## config.mk

```make
export PLATFORM = ihp-sg13g2
export DESIGN_NAME = mem_arbiter_flat
export DESIGN_NICKNAME = d
export VERILOG_FILES = /design/src/rtl/mem_arbiter_if.sv /design/src/rtl/mem_arbiter.sv /design/src/flat_wrapper.sv
export SDC_FILE = /design/constraint.sdc
export NUM_CORES = 1
export LEC_CHECK = 0
export ABC_CLOCK_PERIOD_IN_PS = 3900
export BUFFER_PORTS_ARGS = -buffer_cell sg13g2_buf_2
export CAP_MARGIN = 20
export CELL_PAD_IN_SITES_DETAIL_PLACEMENT = 0
export CELL_PAD_IN_SITES_GLOBAL_PLACEMENT = 1
export CORE_UTILIZATION = 42
export CTS_BUF_LIST = sg13g2_buf_8 sg13g2_buf_16
export CTS_CLUSTER_SIZE = 5
export DETAILED_ROUTE_END_ITERATION = 16
export GPL_ROUTABILITY_DRIVEN = 1
export GPL_TIMING_DRIVEN = 0
export PLACE_DENSITY_LB_ADDON = 0.1
export SETUP_SLACK_MARGIN = 0.02
export SLEW_MARGIN = 20
export SYNTH_ARGS = -nofsm -noshare
export SYNTH_HDL_FRONTEND = slang
export SYNTH_SLANG_ARGS = --single-unit
export TNS_END_PERCENT = 10
```

## constraint.sdc

```tcl
create_clock -name clk -period 3.9 [get_ports clk]
set_clock_uncertainty 0.05 [all_clocks]
set_input_delay 0.39 -clock clk [delete_from_list [all_inputs] [get_ports clk]]
set_output_delay 0.39 -clock clk [all_outputs]
set_load 0.03 [all_outputs]
```

## src/rtl/mem_arbiter_if.sv

```systemverilog
// Bundles the fetch port, data port and unified-memory port of mem_arbiter.
// slave = arbiter side, master = pipeline/memory side.
interface mem_arbiter_if;
   logic        if_req;
   logic [31:0] if_addr;
   logic [31:0] if_rdata;
   logic        if_ready;
   logic        dm_req;
   logic        dm_we;
   logic [31:0] dm_addr;
   logic [31:0] dm_wdata;
   logic [31:0] dm_rdata;
   logic        dm_ready;
   logic        err;
   logic        mem_req;
   logic        mem_we;
   logic [31:0] mem_addr;
   logic [31:0] mem_wdata;
   logic [31:0] mem_rdata;
   logic        mem_ack;

   modport slave (
      input  if_req, if_addr, dm_req, dm_we, dm_addr, dm_wdata, mem_rdata, mem_ack,
      output if_rdata, if_ready, dm_rdata, dm_ready, err,
             mem_req, mem_we, mem_addr, mem_wdata
   );

   modport master (
      output if_req, if_addr, dm_req, dm_we, dm_addr, dm_wdata, mem_rdata, mem_ack,
      input  if_rdata, if_ready, dm_rdata, dm_ready, err,
             mem_req, mem_we, mem_addr, mem_wdata
   );
endinterface

```

## src/rtl/mem_arbiter.sv

```systemverilog
// Arbitrates fetch and data-memory requests onto one unified memory port.
// Data port has fixed priority; a stalled memory is cut off after WAIT_LIMIT cycles.
module mem_arbiter #(
   parameter int unsigned WAIT_LIMIT = 15
) (
   input  logic         clk,
   input  logic         reset_n,
   mem_arbiter_if.slave bus
);

   typedef enum logic [1:0] {IDLE, DM_BUSY, IF_BUSY, RESP} state_t;

   localparam logic [7:0] LIM_M1 = 8'(WAIT_LIMIT - 1);

   state_t      r_state,     w_state_nx;
   logic [7:0]  r_cnt,       w_cnt_nx;
   logic        r_mem_req,   w_mem_req_nx;
   logic        r_mem_we,    w_mem_we_nx;
   logic [31:0] r_mem_addr,  w_mem_addr_nx;
   logic [31:0] r_mem_wdata, w_mem_wdata_nx;
   logic [31:0] r_if_rdata,  w_if_rdata_nx;
   logic [31:0] r_dm_rdata,  w_dm_rdata_nx;
   logic        r_if_ready,  w_if_ready_nx;
   logic        r_dm_ready,  w_dm_ready_nx;
   logic        r_err,       w_err_nx;
   logic        w_done;
   logic [31:0] w_rd;

   always_ff @(posedge clk or negedge reset_n) begin
      if (!reset_n) begin
         r_state     <= IDLE;
         r_cnt       <= '0;
         r_mem_req   <= 1'b0;
         r_mem_we    <= 1'b0;
         r_mem_addr  <= '0;
         r_mem_wdata <= '0;
         r_if_rdata  <= '0;
         r_dm_rdata  <= '0;
         r_if_ready  <= 1'b0;
         r_dm_ready  <= 1'b0;
         r_err       <= 1'b0;
      end else begin
         r_state     <= w_state_nx;
         r_cnt       <= w_cnt_nx;
         r_mem_req   <= w_mem_req_nx;
         r_mem_we    <= w_mem_we_nx;
         r_mem_addr  <= w_mem_addr_nx;
         r_mem_wdata <= w_mem_wdata_nx;
         r_if_rdata  <= w_if_rdata_nx;
         r_dm_rdata  <= w_dm_rdata_nx;
         r_if_ready  <= w_if_ready_nx;
         r_dm_ready  <= w_dm_ready_nx;
         r_err       <= w_err_nx;
      end
   end

   always_comb begin
      w_state_nx     = r_state;
      w_cnt_nx       = r_cnt;
      w_mem_req_nx   = r_mem_req;
      w_mem_we_nx    = r_mem_we;
      w_mem_addr_nx  = r_mem_addr;
      w_mem_wdata_nx = r_mem_wdata;
      w_if_rdata_nx  = r_if_rdata;
      w_dm_rdata_nx  = r_dm_rdata;
      w_if_ready_nx  = 1'b0;
      w_dm_ready_nx  = 1'b0;
      w_err_nx       = 1'b0;
      // ack wins over a timeout landing in the same cycle
      w_done         = bus.mem_ack || (r_cnt == LIM_M1);
      w_rd           = bus.mem_ack ? bus.mem_rdata : 32'h0;

      unique case (r_state)
         IDLE: begin
            if (bus.dm_req) begin
               w_state_nx     = DM_BUSY;
               w_cnt_nx       = '0;
               w_mem_req_nx   = 1'b1;
               w_mem_we_nx    = bus.dm_we;
               w_mem_addr_nx  = bus.dm_addr;
               w_mem_wdata_nx = bus.dm_wdata;
            end else if (bus.if_req) begin
               w_state_nx     = IF_BUSY;
               w_cnt_nx       = '0;
               w_mem_req_nx   = 1'b1;
               w_mem_we_nx    = 1'b0;
               w_mem_addr_nx  = bus.if_addr;
               w_mem_wdata_nx = '0;
            end
         end
         DM_BUSY: begin
            if (w_done) begin
               w_state_nx    = RESP;
               w_mem_req_nx  = 1'b0;
               w_dm_ready_nx = 1'b1;
               w_err_nx      = !bus.mem_ack;
               w_dm_rdata_nx = r_mem_we ? 32'h0 : w_rd;
            end else begin
               w_cnt_nx = r_cnt + 8'd1;
            end
         end
         IF_BUSY: begin
            if (w_done) begin
               w_state_nx    = RESP;
               w_mem_req_nx  = 1'b0;
               w_if_ready_nx = 1'b1;
               w_err_nx      = !bus.mem_ack;
               w_if_rdata_nx = w_rd;
            end else begin
               w_cnt_nx = r_cnt + 8'd1;
            end
         end
         RESP: w_state_nx = IDLE;
         default: w_state_nx = IDLE;
      endcase
   end

   assign bus.mem_req   = r_mem_req;
   assign bus.mem_we    = r_mem_we;
   assign bus.mem_addr  = r_mem_addr;
   assign bus.mem_wdata = r_mem_wdata;
   assign bus.if_rdata  = r_if_rdata;
   assign bus.if_ready  = r_if_ready;
   assign bus.dm_rdata  = r_dm_rdata;
   assign bus.dm_ready  = r_dm_ready;
   assign bus.err       = r_err;

endmodule

```

## src/flat_wrapper.sv

```systemverilog
// flat-port wrapper written by rule: the top's interface ports become plain ports
module mem_arbiter_flat 
#(
   parameter int unsigned WAIT_LIMIT = 15
)
  (clk, reset_n, bus_if_req, bus_if_addr, bus_dm_req, bus_dm_we, bus_dm_addr, bus_dm_wdata, bus_mem_rdata, bus_mem_ack, bus_if_rdata, bus_if_ready, bus_dm_rdata, bus_dm_ready, bus_err, bus_mem_req, bus_mem_we, bus_mem_addr, bus_mem_wdata);
  mem_arbiter_if bus_i ();
  input  logic clk;
  input  logic reset_n;
  input wire logic [$bits(bus_i.if_req)-1:0] bus_if_req;
  input wire logic [$bits(bus_i.if_addr)-1:0] bus_if_addr;
  input wire logic [$bits(bus_i.dm_req)-1:0] bus_dm_req;
  input wire logic [$bits(bus_i.dm_we)-1:0] bus_dm_we;
  input wire logic [$bits(bus_i.dm_addr)-1:0] bus_dm_addr;
  input wire logic [$bits(bus_i.dm_wdata)-1:0] bus_dm_wdata;
  input wire logic [$bits(bus_i.mem_rdata)-1:0] bus_mem_rdata;
  input wire logic [$bits(bus_i.mem_ack)-1:0] bus_mem_ack;
  output wire logic [$bits(bus_i.if_rdata)-1:0] bus_if_rdata;
  output wire logic [$bits(bus_i.if_ready)-1:0] bus_if_ready;
  output wire logic [$bits(bus_i.dm_rdata)-1:0] bus_dm_rdata;
  output wire logic [$bits(bus_i.dm_ready)-1:0] bus_dm_ready;
  output wire logic [$bits(bus_i.err)-1:0] bus_err;
  output wire logic [$bits(bus_i.mem_req)-1:0] bus_mem_req;
  output wire logic [$bits(bus_i.mem_we)-1:0] bus_mem_we;
  output wire logic [$bits(bus_i.mem_addr)-1:0] bus_mem_addr;
  output wire logic [$bits(bus_i.mem_wdata)-1:0] bus_mem_wdata;
  assign bus_i.if_req = bus_if_req;
  assign bus_i.if_addr = bus_if_addr;
  assign bus_i.dm_req = bus_dm_req;
  assign bus_i.dm_we = bus_dm_we;
  assign bus_i.dm_addr = bus_dm_addr;
  assign bus_i.dm_wdata = bus_dm_wdata;
  assign bus_i.mem_rdata = bus_mem_rdata;
  assign bus_i.mem_ack = bus_mem_ack;
  assign bus_if_rdata = bus_i.if_rdata;
  assign bus_if_ready = bus_i.if_ready;
  assign bus_dm_rdata = bus_i.dm_rdata;
  assign bus_dm_ready = bus_i.dm_ready;
  assign bus_err = bus_i.err;
  assign bus_mem_req = bus_i.mem_req;
  assign bus_mem_we = bus_i.mem_we;
  assign bus_mem_addr = bus_i.mem_addr;
  assign bus_mem_wdata = bus_i.mem_wdata;
  mem_arbiter #(.WAIT_LIMIT(WAIT_LIMIT)) u_core (.clk(clk), .reset_n(reset_n), .bus(bus_i));
endmodule
```

# Word level (Yosys, flattened, before mapping)
# Cells that the tools add are included.
# classes
n_addsub	1
n_eq_ne	7
muxes	25
n_reduce_logical	12
# ops
operator	count
$mux 32	6
$mux 8	3
$pmux 8 s2	1
$mux 1	10
$add 8x1->8 const B	1
$eq 8x4->1 const B	1
$reduce_and 2->1	4
$mux 2	3
$pmux 2 s3	1
$reduce_and 3->1	2
$eq 2x2->1 const B	2
$reduce_bool 2->1	2
$ne 3x3->1 const B	1
$eq 2x1->1 const B	1
$logic_not 2->1	1
$ne 2x1->1 const B	1
$ne 2x2->1 const B	1
$pmux 1 s2	1
$reduce_or 2->1	1
$logic_not 1->1	1
$logic_or 1x1->1	1
# totals
ff_bits	143
input_bits	134

# Depth between registers and ports, before layout
# depth
word_depth	4
ltp_mapped	9
depth_no_buf	5

# Least setup slack after synthesis
# Ideal clock, no wire load.
# synth_timing
path_type	in2reg
start	input port bus_dm_req
end	register u_core.r_mem_addr[11] (netlist: u_core.bus.mem_addr[11])
setup_time_ns	0.123
t_arrival_ns	1.092
t_required_ns	3.727
path_slack_ns	2.635
stages	8
path_buffers	5
cell_sequence	buf_2 or2_1 buf_1 nand2_1 buf_2 buf_2 buf_2 o21ai_1
# synth_via
elab_chain_len	2
elab_cells_between_ends	3
classes_between	mux (1); reduce/logical (2)
# synth_lines
item	line	text
start: declaration	flat_wrapper.sv:12	input wire logic [$bits(bus_i.dm_req)-1:0] bus_dm_req;
$reduce_bool 2->1 (no line)	--	
$reduce_and 2->1 (no line)	--	
end signal: assignment	mem_arbiter.sv:47	r_mem_addr <= w_mem_addr_nx;
end: declaration	mem_arbiter.sv:19	logic [31:0] r_mem_addr, w_mem_addr_nx;
# Parallel ways exist; a longest one is shown, timed or not.
# A chain may end at the register's enable or synchronous reset.

# Worst setup path in the final report
# layout_timing
start	register u_core.r_cnt[1]
end	register u_core.r_dm_rdata[17] (netlist: u_core.bus.dm_rdata[17])
# layout_via
elab_chain_len	3
# layout_lines
item	line	text
start: declaration	mem_arbiter.sv:16	logic [7:0] r_cnt, w_cnt_nx;
start signal: assignment	mem_arbiter.sv:44	r_cnt <= w_cnt_nx;
$eq 8x4->1	mem_arbiter.sv:70	w_done = bus.mem_ack || (r_cnt == LIM_M1);
$logic_or 1x1->1	mem_arbiter.sv:70	
$reduce_and 2->1 (no line)	--	
end signal: assignment	mem_arbiter.sv:50	r_dm_rdata <= w_dm_rdata_nx;
end: declaration	mem_arbiter.sv:22	logic [31:0] r_dm_rdata, w_dm_rdata_nx;
# Every way passes these cells.

==> summary.txt <==
STA
  • Slew Viols, Final: 0
  • Setup violators final: 0
  • Setup TNS: 0 ns
  • Worst-Margin Slew: 0.266 ns
  • Minimum clock period: around 1.7 ns
  • Fmax: approximately 590 MHz
  • Unrepaired setup endpoints after global routing: no
  • Hold_ws: 0.140 ns
  • Max-fanout violation count: 1
  • Period utilization: 0.431
  • Final Hold Viols: 0
  • Slew headroom: 0.894

Power and ir drop
  • Power Dens Cells: 432 nW/um^2
  • Leakage: 802 nW
  • Max IR drop VDD: about 3.8 mV
  • Pwr Total: 7.00 mW

Setup path
  • Crit path DAT: 1.88 ns
  • Slowest stage cell on the critical path: and4_1
  • Worst setup SP type: register
  • Classification of the worst setup path: reg2reg
  • CP endpoint kind: register
  • Crit path required time: 4.10 ns
  • CP peak stage delay: 0.20 ns
  • WP buf/inv: 6
  • CP max FO: 8
  • CP delay by family, top: buffers and inverters
  • CP cell instances: buf_4 -> buf_1 -> nor2b_1 -> and4_1 -> buf_8 -> o21ai_1 -> buf_8 -> buf_16 -> buf_1 -> mux2_1

Place
  • Placed cell count: 967
  • DP HPWL: 25000 um
  • Number of buffers added on ports: 264
  • RD Place Congestion: 0.643

Clock network
  • Deepest clock path buffer count: 3
  • CTS buffer count: 49
  • Clock Sinks: 143
  • Setup Buffers After CTS: 0
  • Root buffer cell: buf_8
  • CTS tree: built
  • # H-tree levels: 5
  • CTS Hold Bufs: 0
  • Resized Gates After CTS: 0
  • Clk slew on worst S/H paths: around 0.03 ns
  • Clk Latency, worst-skew pair: 0.38 ns

Run status
  • Failing checks: max-fanout violations
  • Outcome: finished, violations left

Die
  • Initial core utilization: 0.433
  • Die Area: 40800 sq um
  • TAP cells: 0
  • Num ports: 267
  • Area of the core: 27100 sq um
  • Overall die height: 202 um
  • Num rows: 43
  • Die X: 202 um

Global routing
  • Vias in the first global route: 6277
  • First-pass GRT wire length: 45800 um
  • Largest net degree at the start of global routing: 17
  • GRT Residual Overflow: 0
  • Initial antenna violation count: 0
  • GRT Total Usage: 0.0993

Synth
  • Number of synthesized register bits: 143
  • Sequential area share after synthesis: 0.597
  • Synth Area per Inst: 18.4 sq um
  • Area contributors post-synth: dfrbpq_1 60%, mux2_1 5.0%, o21ai_1 4.1%, nand2_1 3.5%, a22oi_1 3.2%
  • Post-synthesis cell type count: 29
  • Warnings from Yosys: 1
  • Post-Syn Nets: 770
  • Post-Synthesis Cells: 636
  • Synth area leader: dfrbpq_1
  • Netlist Area Pre-Place: 11700 sq um
  • Synth top area share: 0.597

Cells and area
  • Fin cells: 1031
  • Fill cell count: 1448
  • Area Overhead vs Synth: 38.1%
  • Proportion of layout cells with a drive suffix above 1: 0.331
  • # diodes: 0
  • Fin nets: 1152

Route
  • Residual DRC: 0
  • Drt initial violations: approximately 240
  • Routed Antenna Nets: 0
  • Wire per inst: 30.1 um
  • Routed via count: just under 6k
  • TritonRoute pass-1 iters: 4
  • Routed vias/inst: 5.63
  • Routed WL: 31000 um

Job
  • Max-cap violations: 0

Hold path
  • Worst Hold Class: in2reg
[worst paths after layout]
check | from | endpoint | slack [ns] | depth (start not counted)
min | bus_mem_rdata[28] | u_core.bus.if_rdata[28] | 0.14 | 3
max in group asynchronous | reset_n | u_core.bus.mem_addr[19] | 2.52 | 6
max reg2reg | u_core.r_cnt[1] | u_core.bus.dm_rdata[17] | 2.22 | 10
min reg2reg | u_core.bus.mem_addr[6] | u_core.bus.mem_addr[6] | 0.23 | 2
min in group asynchronous | reset_n | u_core.r_cnt[2] | 0.46 | 3
max | u_core.r_cnt[1] | u_core.bus.dm_rdata[17] | 2.22 | 10
[state kept, by name, indices dropped and copies added, names as in the netlist]
| signal | flops |
|---|---|
| u_core.bus.mem_wdata | 32 |
| u_core.bus.err | 1 |
| u_core.r_cnt | 8 |
| u_core.bus.if_ready | 1 |
| u_core.bus.if_rdata | 32 |
| u_core.bus.mem_req | 1 |
| u_core.r_state | 2 |
| u_core.bus.mem_we | 1 |
| u_core.bus.mem_addr | 32 |
| u_core.bus.dm_ready | 1 |
| u_core.bus.dm_rdata | 32 |
[through the flow]
stage	util	setup slack, ns	cell area [sq um]
2_1_floorplan	-	2.63	11700
3_3_place_gp	0.522	1.43	14100
3_5_place_dp	0.540	2.03	14600
4_1_cts	0.598	2.21	16200
5_1_grt	0.598	2.10	16200
6_report	0.598	2.22	16200
[cells by family after synthesis]
group,share of synthesized area
AOI/OAI and AO/OA,0.129
DFF,0.597
and+or+nand+nor,0.140
muxes,0.0495
xor gates and xnor gates,0.00124
buffers and inverters,0.0831
[synthesized netlist by cell type (all sizes together)]
library cell,n
nand3b,6
or4,1
a22oi,35
or2,2
xor2,1
dfrbpq,143
nor4,1
nor2,51
nand4,7
nand2b,1
and2,5
a221oi,3
inv,62
nand2,57
buf,54
a21oi,36
mux2,32
nor2b,35
nor3,9
o21ai,53
a21o,22
nand3,18
and4,2
[cells in the final DEF, fill, tap and decap left out, types with 3 or more instances in the layout]
| master | instances |
|---|---|
| a21o_1 | 22 |
| a21oi_1 | 36 |
| a221oi_1 | 3 |
| a22oi_1 | 35 |
| and2_1 | 5 |
| buf_1 | 96 |
| buf_16 | 19 |
| buf_2 | 278 |
| buf_4 | 3 |
| buf_8 | 38 |
| dfrbpq_1 | 143 |
| inv_1 | 76 |
| mux2_1 | 32 |
| nand2_1 | 57 |
| nand3_1 | 18 |
| nand3b_1 | 6 |
| nand4_1 | 7 |
| nor2_1 | 50 |
| nor2b_1 | 35 |
| nor3_1 | 9 |
| o21ai_1 | 53 |
[worst reg2reg max path, delay by kind of cell (launching register included)]
family                 cells  stage delay (ns)
buffers and inverters      6             0.71
AND/OR/NAND/NOR            2             0.36
multiplexers               1             0.19
flip-flops                 1             0.17
AO/OA/AOI/OAI              1             0.08
[report_power, final]
group / internal (mW) / switching [mW] / total (mW)
Sequential: 2.90 / 0.222 / 3.12
Combinational: 0.818 / 1.31 / 2.13
Clock: 1.23 / 0.528 / 1.75
[layer usage]
layer / routed length (um) / GRT usage
Metal2: 16200 / 0.239
Metal3: 14400 / 0.165
Metal5: 45 / 0
Metal4: 390 / 0.000757
[layout make-up]
class | instances | area [sq um] | share of cell area
sequential | 143 | 7010 | 0.433
multi-input combinational | 377 | 3750 | 0.231
timing repair buffer | 331 | 2880 | 0.178
clock buffer | 49 | 1500 | 0.0929
buffer | 54 | 635 | 0.0392
inverter | 62 | 339 | 0.0210
clock inverter | 15 | 81.6 | 0.00504
(Power assumes the default switching activity.)
